===== src/rtl/imm_operand_encoder.sv =====
// Iterative search for the 12-bit {rotate_imm, immed_8} encoding of a 32-bit constant, or a 12-bit memory-offset fit check.
// Latency 2..MAX_ROT+2 cycles from accept to a one-cycle done; start is ignored while busy (no queuing).
module imm_operand_encoder #(
    parameter int MAX_ROT = 15
) (
    input  logic        clk,
    input  logic        rst_n,
    input  logic        start,
    input  logic [31:0] value,
    input  logic        is_mem,
    output logic        busy,
    output logic        done,
    output logic        valid,
    output logic [11:0] shift_operand
);

    typedef enum logic [1:0] {
        ST_IDLE   = 2'd0,
        ST_SEARCH = 2'd1,
        ST_DONE   = 2'd2
    } state_t;

    localparam logic [3:0] ROT_LAST = 4'(MAX_ROT);

    state_t      state;
    logic [3:0]  rot;
    logic [31:0] cap_value;
    logic        cap_mem;

    logic [4:0]  shamt;
    logic [63:0] rot_pair;
    logic [31:0] cand;
    logic        hit;
    logic        last_rot;
    logic        mem_fit;

    // Rotating left by 2*rot undoes the decoder's rotate right; the doubled
    // word keeps wrap-around bits and makes a zero shift an identity.
    always_comb begin
        shamt    = {rot, 1'b0};
        rot_pair = {cap_value, cap_value} << shamt;
        cand     = rot_pair[63:32];
        hit      = (cand[31:8] == 24'd0);
        last_rot = (rot == ROT_LAST);
        mem_fit  = (cap_value[31:12] == 20'd0);
    end

    always_ff @(posedge clk or negedge rst_n) begin
        if (!rst_n) begin
            state         <= ST_IDLE;
            rot           <= 4'd0;
            cap_value     <= 32'd0;
            cap_mem       <= 1'b0;
            busy          <= 1'b0;
            done          <= 1'b0;
            valid         <= 1'b0;
            shift_operand <= 12'd0;
        end else begin
            case (state)
                ST_IDLE: begin
                    done <= 1'b0;
                    if (start) begin
                        cap_value     <= value;
                        cap_mem       <= is_mem;
                        rot           <= 4'd0;
                        valid         <= 1'b0;
                        shift_operand <= 12'd0;
                        busy          <= 1'b1;
                        state         <= ST_SEARCH;
                    end
                end
                ST_SEARCH: begin
                    if (cap_mem) begin
                        valid         <= mem_fit;
                        shift_operand <= mem_fit ? cap_value[11:0] : 12'd0;
                        done          <= 1'b1;
                        state         <= ST_DONE;
                    end else if (hit) begin
                        // First hit is the smallest rotation: canonical encoding.
                        valid         <= 1'b1;
                        shift_operand <= {rot, cand[7:0]};
                        done          <= 1'b1;
                        state         <= ST_DONE;
                    end else if (last_rot) begin
                        valid         <= 1'b0;
                        shift_operand <= 12'd0;
                        done          <= 1'b1;
                        state         <= ST_DONE;
                    end else begin
                        rot <= rot + 4'd1;
                    end
                end
                ST_DONE: begin
                    done  <= 1'b0;
                    busy  <= 1'b0;
                    state <= ST_IDLE;
                end
                default: begin
                    done  <= 1'b0;
                    busy  <= 1'b0;
                    state <= ST_IDLE;
                end
            endcase
        end
    end

endmodule

===== config.mk =====
export PLATFORM = asap7
export DESIGN_NAME = imm_operand_encoder
export DESIGN_NICKNAME = d
export VERILOG_FILES = /design/src/rtl/imm_operand_encoder.sv
export SDC_FILE = /design/constraint.sdc
export NUM_CORES = 1
export LEC_CHECK = 0
export BUFFER_PORTS_ARGS = -buffer_cell BUFx2_ASAP7_75t_R
export CORE_UTILIZATION = 60
export CORNER = TC
export DETAILED_ROUTE_END_ITERATION = 10
export PLACE_DENSITY_LB_ADDON = 0.25
export SLEW_MARGIN = 20
export SYNTH_ARGS = -nofsm -noshare
export SYNTH_HDL_FRONTEND = slang
export SYNTH_SLANG_ARGS = --single-unit

===== constraint.sdc =====
# times in ps, capacitances in fF
create_clock -name clk -period 500 [get_ports clk]
set_clock_uncertainty 5 [all_clocks]
set_input_delay 25 -clock clk [delete_from_list [all_inputs] [get_ports clk]]
set_output_delay 25 -clock clk [all_outputs]
set_load 0.5 [all_outputs]

==> flow_summary_export.csv, run 1 <==
group,metric,value,unit
status,status,"completed",
global_route,grt_pass1_wl,2.33,mm
clock_tree,clk_latency,59,ps
route,firstDrtPassIters,4,
sta,max_freq,2.18,GHz
flow_run,maxCapViolCount,0,
hold_path,min_to,"cap_value[23]",
floorplanning,start_util,61.8,%
route,drcViolationCount,0,
placed_design,routabilityCongestion,0.648,
worst_setup_path,r2r_end,"shift_operand[5]",
clock_tree,cts_buffer_depth,2,
logic_synthesis,synth_top_cell_area_share,32.7,%
floorplanning,core_area,101,µm²
logic_synthesis,synth_seq_cells,54,
sta,rsz0062_at_grt,"no",
route,drt_iter0_drc,215,
worst_setup_path,reg2reg_depth,9,
layout,final_nets,660,
route,avgViaCountPerCell,7.66,
worst_setup_path,reg2reg_setup_slack,41,ps
global_route,grt_pass1_vias,4757,
placed_design,placed_cells,647,
worst_setup_path,cp_max_fo,43,
sta,max-slew-margin-rel,31.6,%
global_route,grt_usage,12.0,%
logic_synthesis,synthAdderAreaFrac,0,%
logic_synthesis,ys_seq_area_share,32.7,%
route,vias,5346,
clock_tree,clkSinkCount,54,
floorplanning,rows,37,
clock_tree,cts_root_buf,"BUFx2",
route,drt_wl_total,1.48,mm
worst_setup_path,timing.rr.start,"rot[1]",
layout,drive_gt1_share,41.2,%
power_and_ir_drop,p_leak,52.1,nW
logic_synthesis,ys_types,33,
sta,period_minus_slack,459,ps
clock_tree,clkTransAtPathRegs,46,ps
logic_synthesis,synth_comb_area_leader,"compound AO/OA/AOI/OAI gates",
clock_tree,cts_tree,"done",
worst_setup_path,critPathCaptureType,"register",
hold_path,min_from,"value[23]",
floorplanning,dieArea,149,µm²
layout,diodes,0,
hold_path,hold_path_depth,4,
worst_setup_path,crit_type,"reg -> reg",
logic_synthesis,synth_xor_area_share,0,%
placed_design,placed_area,68.1,µm²
layout,area_delta_synth_final,15.3,%
logic_synthesis,syn-instance-count,500,
layout,fin_area,72.2,µm²
sta,final.setup.tns,0,ps
sta,hold_ws,4.62,ps
layout,fin_cells,698,
floorplanning,fp.dieW,12.2,µm
sta,hold_viol,0,
sta,min_period_over_period,91.7,%
logic_synthesis,synth_area,62.6,µm²
power_and_ir_drop,p_per_area,12700,nW/µm²
logic_synthesis,postSynthAreaPerCell,0.125,µm²
clock_tree,ctsResizeCount,0,
logic_synthesis,synth_compound_area_share,32.9,%
floorplanning,io-pin-count,51,
clock_tree,h-tree-depth,2,
worst_setup_path,worst_ep_required_time,534,ps
hold_path,hold_class,"in -> reg",
worst_setup_path,critPathArrivalTime,493,ps
power_and_ir_drop,ir_drop,0.00364,V
layout,final_util,71.2,%
sta,final-setup-viol-count,0,
sta,worst_slew_pin_slew,219,ps
floorplanning,die_h,12.2,µm
sta,drv_slew,0,
logic_synthesis,synth_area_leaders,"DFFASRHQNx1 33%, OA211x2 11%, AO21x1 8.2%",
global_route,grt-ovfl-total,0,
global_route,grt_max_degree,56,
placed_design,dp_hpwl,1.09,mm
logic_synthesis,yosysTopAreaCell,"DFFASRHQNx1",
logic_synthesis,synth-simple-area-share,25.1,%
route,wl_per_cell,2.12,µm
worst_setup_path,start_kind,"register",
logic_synthesis,yosys_warnings,1,
clock_tree,cts_buffers,5,
placed_design,portBuffers,50,
route,ant_nets,0,
-- timing repair --
item,CTS,global route
hold buffers,38,4
hold endpoints to repair,33,54
setup buffers,0,0
-- critical path, cell delays in order, from the launching register on --
cell and delay, ps:
DFFASRHQNx1 78, BUFx6f 34, NAND2x1 21, OA211x2 41
OR4x1 43, OA211x2 35, OR5x1 53, AOI211x1 29
NOR2x2 47, OAI22x1 27
-- cells in the final DEF, fill, tap and decap left out, types with 6 or more instances in the layout --
master and instances:
BUFx2 99, AND4x1 6, AND2x2 48, DFFASRHQNx1 54
AO21x1 59, INVx1 51, OR5x1 7, OA21x2 18
BUFx3 6, OAI22x1 13, NOR2x1 15, OR2x2 6
OA211x2 59, OA22x2 13, TIEHIx1 54, OR3x1 26
AND3x1 15, AOI21x1 7, NAND2x1 31, OR4x1 15
-- worst max path at each step --
stage | start | endpoint | slack [ps] | cells past startpoint
after floorplan | rot[0] | shift_operand[0] | 85 | 10
after global placement | rot[0] | shift_operand[10] | 59 | 8
after detailed placement | rot[0] | shift_operand[5] | 55 | 8
after CTS | rot[0] | shift_operand[5] | 45 | 8
after global routing | rot[0] | shift_operand[4] | 28 | 8
final | rot[1] | shift_operand[5] | 41 | 9
-- state kept, by name, summed over array words and instances (netlist names) --
signal         cells
rot                4
state              2
busy               1
done               1
cap_mem            1
cap_value         32
valid              1
shift_operand     12
-- Yosys cell counts, drive strengths merged --
| library cell | count |
|---|---|
| AOI22 | 4 |
| NAND2 | 31 |
| AOI211 | 3 |
| TIEHI | 1 |
| BUF | 38 |
| INV | 52 |
| OR3 | 26 |
| NAND3 | 1 |
| OAI22 | 13 |
| AND2 | 48 |
| AND5 | 1 |
| NOR2 | 16 |
| OAI21 | 2 |
| OR5 | 7 |
| AO21 | 59 |
| OR4 | 15 |
| DFFASRHQN | 54 |
| AND4 | 6 |
| AOI21 | 7 |
| AO22 | 2 |
| OA33 | 1 |
| OA21 | 18 |
| AND3 | 15 |
| AO221 | 1 |
| OA211 | 59 |
| AO211 | 1 |
| OR2 | 6 |
| OA22 | 13 |
-- final cells by class --
class                      instances  area, µm²
clock buffer                       7      0.510
fill                             572       29.2
inverter                          52       2.29
multi-input combinational        355       36.3
sequential                        54       20.5
tap                               74       2.16
tie                               54       2.36
timing repair buffer             102       8.11
-- kinds of logic after synthesis --
| logic type | Yosys count |
|---|---|
| simple gates | 172 |
| compound gates | 183 |
| flops | 54 |
| buf+inv | 90 |
| other cells | 1 |
-- per-stage QoR --
step | worst slack, ps | total power, mW
2_1_floorplan | 85.5 | 0.794
3_3_place_gp | 58.9 | 0.844
3_5_place_dp | 54.7 | 0.851
4_1_cts | 45.0 | 0.905
5_1_grt | 28.0 | 0.946
6_report | 41.3 | 0.918
-- metal layers --
layer	routed length, µm	GRT usage (%)	share of wire (%)
M7	0	0	0
M3	768	25.9	52
M4	175	2.57	12
M5	51	3.37	3.5
M2	482	26.5	33
M6	0	0	0
-- where the power goes --
group	leakage, nW	internal (mW)	switching, mW
Combinational	42.9	0.306	0.325
Clock	0.477	0.0142	0.0377
Sequential	8.73	0.173	0.0618
(Power assumes the default switching activity.)
==> run 2: changes to the inputs <==
Settings changed: ABC_AREA set to 1, CORE_UTILIZATION 60 to 62, GPL_TIMING_DRIVEN set to 0.
==> run 2 against run 1 <==
Combinational power rose by 54%. Register-to-register slack lost 13 ps. First-iteration DRC count shrank 77%. Critical endpoint is now shift_operand[7]. Power increased by 39%. Maximum frequency is 2.8% lower. Sequential power about the same. Critical path type unchanged. Synthesized cell count up 49%. Final area rose by 42%. Final cell count rose by 45%. Global-route usage increased by 1.4 points.
==> flow_summary_export.csv, run 2 <==
group,metric,value,unit
status,status,"completed",
worst_setup_path,timing.rr.start,"rot[0]",
global_route,grt_pass1_vias,6542,
layout,final_nets,962,
logic_synthesis,synth_common_cells,"135 x NAND2x1, 122 x NOR2x1, 84 x OAI21x1",
route,drcViolationCount,0,
layout,top_regs,"cap_value (32), shift_operand (12), rot (4)",
logic_synthesis,postSynthAreaPerCell,0.118,µm²
route,avgViaCountPerCell,7.01,
floorplanning,die_h,13.9,µm
logic_synthesis,syn-instance-count,744,
route,drt_iter0_drc,50,
layout,layout_commonest_cell,"BUFx2",
worst_setup_path,critPathArrivalTime,511,ps
placed_design,placed_cells,933,
logic_synthesis,synth_area_leaders,"DFFASRHQNx1 23%, NAND2x1 13%, NOR2x1 12%",
sta,period_minus_slack,472,ps
floorplanning,core_area,137,µm²
layout,drive_gt1_share,28.4,%
logic_synthesis,ys_types,29,
power_and_ir_drop,p_total,1.27,mW
route,wl_m4,217,µm
logic_synthesis,ys_seq_area_share,23.4,%
sta,rsz0062_at_grt,"no",
clock_tree,cts_tree,"done",
logic_synthesis,yosys_warnings,1,
sta,worst_slew_pin_slew,77.7,ps
clock_tree,cts_buffer_depth,2,
power_and_ir_drop,internal_power,0.555,mW
route,firstDrtPassIters,4,
clock_tree,cts_root_buf,"BUFx4",
power_and_ir_drop,combPwrFrac,76.3,%
logic_synthesis,synth_top_cell_area_share,23.4,%
clock_tree,clkSinkCount,54,
power_and_ir_drop,power.switching,0.717,mW
sta,hold_viol,0,
worst_setup_path,start_kind,"register",
placed_design,portBuffers,50,
layout,fin_area,102,µm²
worst_setup_path,worst_ep_required_time,539,ps
worst_setup_path,crit_type,"reg -> reg",
clock_tree,clkTransAtPathRegs,33,ps
floorplanning,dieArea,193,µm²
power_and_ir_drop,switching_share,56.4,%
clock_tree,cts_buffers,5,
hold_path,hold_path_depth,4,
power_and_ir_drop,seq_power_share,18.6,%
logic_synthesis,synth_seq_cells,54,
layout,regMostFlops,"cap_value",
power_and_ir_drop,p_leak,77.7,nW
sta,max-slew-margin-rel,75.7,%
sta,final-setup-viol-count,0,
layout,largest_register_ff_count,32,
logic_synthesis,synth.most_common_cell,"NAND2x1",
clock_tree,h-tree-depth,2,
logic_synthesis,yosysTopAreaCell,"DFFASRHQNx1",
placed_design,routabilityCongestion,0.641,
layout,diodes,0,
global_route,grt_pass1_wl,3.32,mm
power_and_ir_drop,p_clk_share,5.2,%
global_route,grt_max_degree,55,
power_and_ir_drop,p_per_area,12400,nW/µm²
power_and_ir_drop,ir_drop,0.00462,V
layout,final_util,74.7,%
sta,final.setup.tns,0,ps
hold_path,min_from,"value[10]",
worst_setup_path,cp_max_fo,10,
floorplanning,rows,43,
layout,mostFrequentLayoutCells,"144 x BUFx2, 135 x NAND2x1, 122 x NOR2x1",
route,wl_per_cell,2.06,µm
logic_synthesis,synth_flop_cell,"DFFASRHQNx1",
global_route,grt_usage,13.4,%
route,wirelength_m2,700,µm
placed_design,dp_hpwl,1.65,mm
logic_synthesis,synth_area,87.7,µm²
hold_path,hold_class,"in -> reg",
route,ant_nets,0,
logic_synthesis,async_flop_share,100,%
route,vias,7106,
clock_tree,clk_latency,63,ps
layout,area_delta_synth_final,16.9,%
route,wl_m3,1.11,mm
route,drt_wl_total,2.09,mm
hold_path,min_to,"cap_value[10]",
worst_setup_path,critPathCaptureType,"register",
worst_setup_path,r2r_end,"shift_operand[7]",
floorplanning,io-pin-count,51,
worst_setup_path,reg2reg_depth,16,
floorplanning,fp.dieW,13.9,µm
worst_setup_path,reg2reg_setup_slack,28,ps
sta,min_period_over_period,94.3,%
global_route,grt-ovfl-total,0,
layout,fin_cells,1013,
flow_run,maxCapViolCount,0,
sta,drv_slew,0,
clock_tree,cts_setup_buffers,0,
sta,max_freq,2.12,GHz
placed_design,placed_area,96.1,µm²
floorplanning,start_util,63.8,%
## run 2: cell types whose count changed after synthesis, sizes merged, moves of 8 or more
cell,before,now
AND2,48,15
AOI21,7,62
INV,52,68
NAND2,31,168
NOR2,16,133
NOR3,0,8
OA211,59,0
OA22,13,0
OAI21,2,84
OAI22,13,0
OR3,26,1
OR4,15,0
## run 2: cell type report
cell class | instances | area (µm²)
multi-input combinational | 576 | 59.1
fill | 664 | 34.8
sequential | 54 | 20.5
timing repair buffer | 122 | 9.27
buffer | 45 | 4.97
inverter | 68 | 3.11
tap | 86 | 2.51
tie | 54 | 2.36
clock buffer | 6 | 0.583
clock inverter | 2 | 0.160
## run 2: timing repair
action	CTS	global route
gates resized for setup	0	0
hold endpoints to repair	33	15
hold buffers	66	4
## run 2: per-layer routing
metal  vias to the layer above  track usage, %  part of all wire, %
M7                           -               0                    0
M1                        2698               -                    -
M3                         554            29.0                   53
M2                        3795            30.4                   33
M5                           0            3.34                  3.3
M6                           0               0                    0
M4                          59            2.13                   10
## run 2: cells by family (layout without fill, tap and decap cells)
| family | Yosys count | after routing | share of synthesized area, % |
|---|---|---|---|
| other | 1 | 54 | 0.0499 |
| AOI/OAI and AO/OA | 225 | 225 | 27.8 |
| and+or+nand+nor | 351 | 351 | 39.6 |
| buffers and inverters | 113 | 243 | 9.21 |
| DFF | 54 | 54 | 23.4 |
## run 2: power groups by stage
stage	clock (mW)	combinational [mW]	sequential, mW
after global placement	0	0.931	0.238
final	0.0655	0.971	0.236
after floorplan	0	0.841	0.228
after CTS	0.0652	0.955	0.235
after detailed placement	0	0.944	0.239
after global routing	0.0685	1.01	0.239
## run 2: worst max-delay path by stage
stage | start | endpoint
3_3_place_gp | rot[0] | shift_operand[7]
4_1_cts | rot[0] | shift_operand[3]
5_1_grt | rot[0] | shift_operand[2]
6_report | rot[0] | shift_operand[7]
3_5_place_dp | rot[0] | shift_operand[7]
2_1_floorplan | rot[0] | shift_operand[7]
## run 2: stage by stage
stage          hold slack [ps]  worst slack [ps]
5_1_grt                   4.43              14.2
3_3_place_gp              44.5              43.1
3_5_place_dp              44.8              36.9
6_report                  4.92              28.3
4_1_cts                   4.10              32.9
2_1_floorplan            -1.16              90.2
## run 2: worst max-delay path: stages (launching register included)
cell and delay, ps:
DFFASRHQNx1 87, INVx5 27, BUFx4f 35, NAND2x1 18
NAND2x1 16, NAND2x1 19, AOI21x1 16, NOR2x1 26
NAND2x1 22, NOR2x1 14, AO21x2 33, INVx2 12
OAI21x1 15, OAI21x1 34, BUFx6f 34, OAI21x1 16
NAND2x2 13
==> run 3: changes to the inputs <==
--- a/config.mk
+++ b/config.mk
@@ -8,6 +8,7 @@
 export ABC_AREA = 1
 export BUFFER_PORTS_ARGS = -buffer_cell BUFx2_ASAP7_75t_R
-export CORE_UTILIZATION = 62
+export CORE_UTILIZATION = 63
 export CORNER = TC
+export CTS_BUF_LIST = BUFx8_ASAP7_75t_R
 export DETAILED_ROUTE_END_ITERATION = 10
 export GPL_TIMING_DRIVEN = 0
==> constraint.sdc (replaced) <==
# times in ps, capacitances in fF
create_clock -name clk -period 500 [get_ports clk]
set_clock_uncertainty 5 [all_clocks]
set_input_delay 75 -clock clk [delete_from_list [all_inputs] [get_ports clk]]
set_output_delay 75 -clock clk [all_outputs]
set_load 0.5 [all_outputs]
==> run 3 against run 2 <==
Via count is 7.6% lower. Worst hold slack improved by 16 ps. Final cell count down 6.9%. Final area decreased by 4.7%. Global-route usage decreased by 0.77 points. Utilization is 2.8 points lower. Sequential share of layout area is 0.97 points higher. Critical endpoint is now shift_operand[3].
==> flow_summary_export.csv, run 3 (same netlist as run 2, synthesis figures left out) <==
group,metric,value,unit
route,avgViaCountPerCell,6.96,
worst_setup_path,start_kind,"register",
floorplanning,core_area,136,µm²
worst_setup_path,reg2reg_setup_slack,34,ps
worst_setup_path,worst_ep_required_time,530,ps
flow_run,maxCapViolCount,0,
sta,min_period_over_period,93.2,%
clock_tree,clk_latency,52,ps
placed_design,portBuffers,50,
layout,top_regs,"cap_value (32), shift_operand (12), rot (4)",
sta,hold_ws,20.9,ps
route,wl_per_cell,2.03,µm
clock_tree,ctsResizeCount,0,
clock_tree,cts_root_buf,"BUFx8",
worst_setup_path,crit_type,"reg -> reg",
placed_design,dp_hpwl,1.64,mm
global_route,grt_max_degree,55,
layout,regMostFlops,"cap_value",
route,drcViolationCount,0,
clock_tree,cts_tree,"done",
status,status,"completed",
sta,final-setup-viol-count,0,
power_and_ir_drop,ir_drop,0.00476,V
sta,period_minus_slack,466,ps
layout,diodes,0,
power_and_ir_drop,p_leak,73.5,nW
sta,max-slew-margin-rel,76.5,%
layout,drive_gt1_share,22.4,%
worst_setup_path,critPathArrivalTime,496,ps
route,wl_m3,998,µm
sta,drv_slew,0,
layout,nFillCells,737,
clock_tree,holdBufCountCts,0,
floorplanning,fp.dieW,13.8,µm
power_and_ir_drop,p_per_area,13000,nW/µm²
placed_design,routabilityCongestion,0.634,
floorplanning,die_h,13.8,µm
sta,worst_slew_pin_slew,75.1,ps
worst_setup_path,reg2reg_depth,16,
layout,area_delta_synth_final,11.5,%
layout,mostFrequentLayoutCells,"135 x NAND2x1, 122 x NOR2x1, 84 x OAI21x1",
sta,max_freq,2.15,GHz
hold_path,hold_class,"in -> async",
global_route,grt_pass1_wl,3.08,mm
sta,final.setup.tns,0,ps
layout,final_nets,892,
route,drt_wl_total,1.92,mm
layout,final_util,71.8,%
floorplanning,io-pin-count,51,
clock_tree,h-tree-depth,2,
global_route,grt_usage,12.6,%
worst_setup_path,timing.rr.start,"rot[0]",
route,ant_nets,0,
route,highest_layer,"M5",
worst_setup_path,critPathCaptureType,"register",
worst_setup_path,r2r_end,"shift_operand[3]",
route,vias,6566,
worst_setup_path,cp_max_fo,10,
sta,hold_viol,0,
route,wirelength_m2,651,µm
clock_tree,cts_setup_buffers,0,
layout,layout_commonest_cell,"NAND2x1",
floorplanning,dieArea,190,µm²
sta,rsz0062_at_grt,"no",
clock_tree,clkTransAtPathRegs,20,ps
layout,largest_register_ff_count,32,
clock_tree,cts_buffers,5,
route,wl_m4,223,µm
clock_tree,clkSinkCount,54,
floorplanning,start_util,64.4,%
route,drt_iter0_drc,102,
global_route,grt-ovfl-total,0,
route,firstDrtPassIters,4,
floorplanning,rows,43,
clock_tree,cts_buffer_depth,2,
global_route,grt_pass1_vias,6080,
==> run 3: cell types whose count changed in the layout (fill, tap and decap cells not counted), sizes merged <==
cell  change
BUF      -71
INV       +1
==> run 3: area by class of cell <==
class | instances | area (µm²) | share of cell area (%)
Multi-Input combinational cell | 576 | 59.1 | 60.4
Sequential cell | 54 | 20.5 | 20.9
Buffer | 45 | 4.97 | 5.09
Timing Repair Buffer | 52 | 4.17 | 4.27
Inverter | 68 | 3.11 | 3.18
Tap cell | 86 | 2.51 | 2.57
Tie cell | 54 | 2.36 | 2.42
Clock buffer | 5 | 0.875 | 0.895
Clock inverter | 3 | 0.204 | 0.209
==> run 3: routing by layer <==
metal,up-vias,GRT usage [%]
M6,0,0
M4,40,2.75
M3,435,27.1
M5,0,2.42
M7,-,0
M2,3533,28.8
M1,2558,-
==> run 3: how the worst max path moves through the flow <==
stage / startpoint / end / slack (ps) / cells after the start
5_1_grt: rot[0] / shift_operand[5] / 21 / 16
4_1_cts: rot[0] / shift_operand[3] / 38 / 16
2_1_floorplan: rot[0] / shift_operand[7] / 90 / 16
3_3_place_gp: rot[0] / shift_operand[7] / 42 / 16
6_report: rot[0] / shift_operand[3] / 34 / 16
3_5_place_dp: rot[0] / shift_operand[7] / 39 / 16
==> run 3: power by group <==
part | switching [mW] | internal (mW)
clock network | 0.0433 | 0.0365
registers | 0.0635 | 0.173
logic | 0.599 | 0.354
==> run 3: critical path, stage by stage, from the launching register on <==
cell,delay (ps)
DFFASRHQNx1,84
INVx5,27
BUFx4f,34
NAND2x1,17
NAND2x2,17
NAND2x1,19
AOI21x1,17
NOR2x1,25
NAND2x1,22
NOR2x1,14
AO21x2,33
INVx2,12
OAI21x1,14
OAI21x1,34
BUFx6f,34
OAI21x1,17
NAND2x2,13
==> run 3: per-stage QoR <==
stage          cell area [µm²]  instances  worst slack, ps  power (mW)
2_1_floorplan             90.0        797             90.2        1.07
3_3_place_gp              96.1        933             42.3        1.17
3_5_place_dp              96.1        933             39.4        1.18
4_1_cts                   97.2        941             38.3        1.26
5_1_grt                   97.7        943             21.0        1.32
6_report                  97.7        943             34.0        1.27
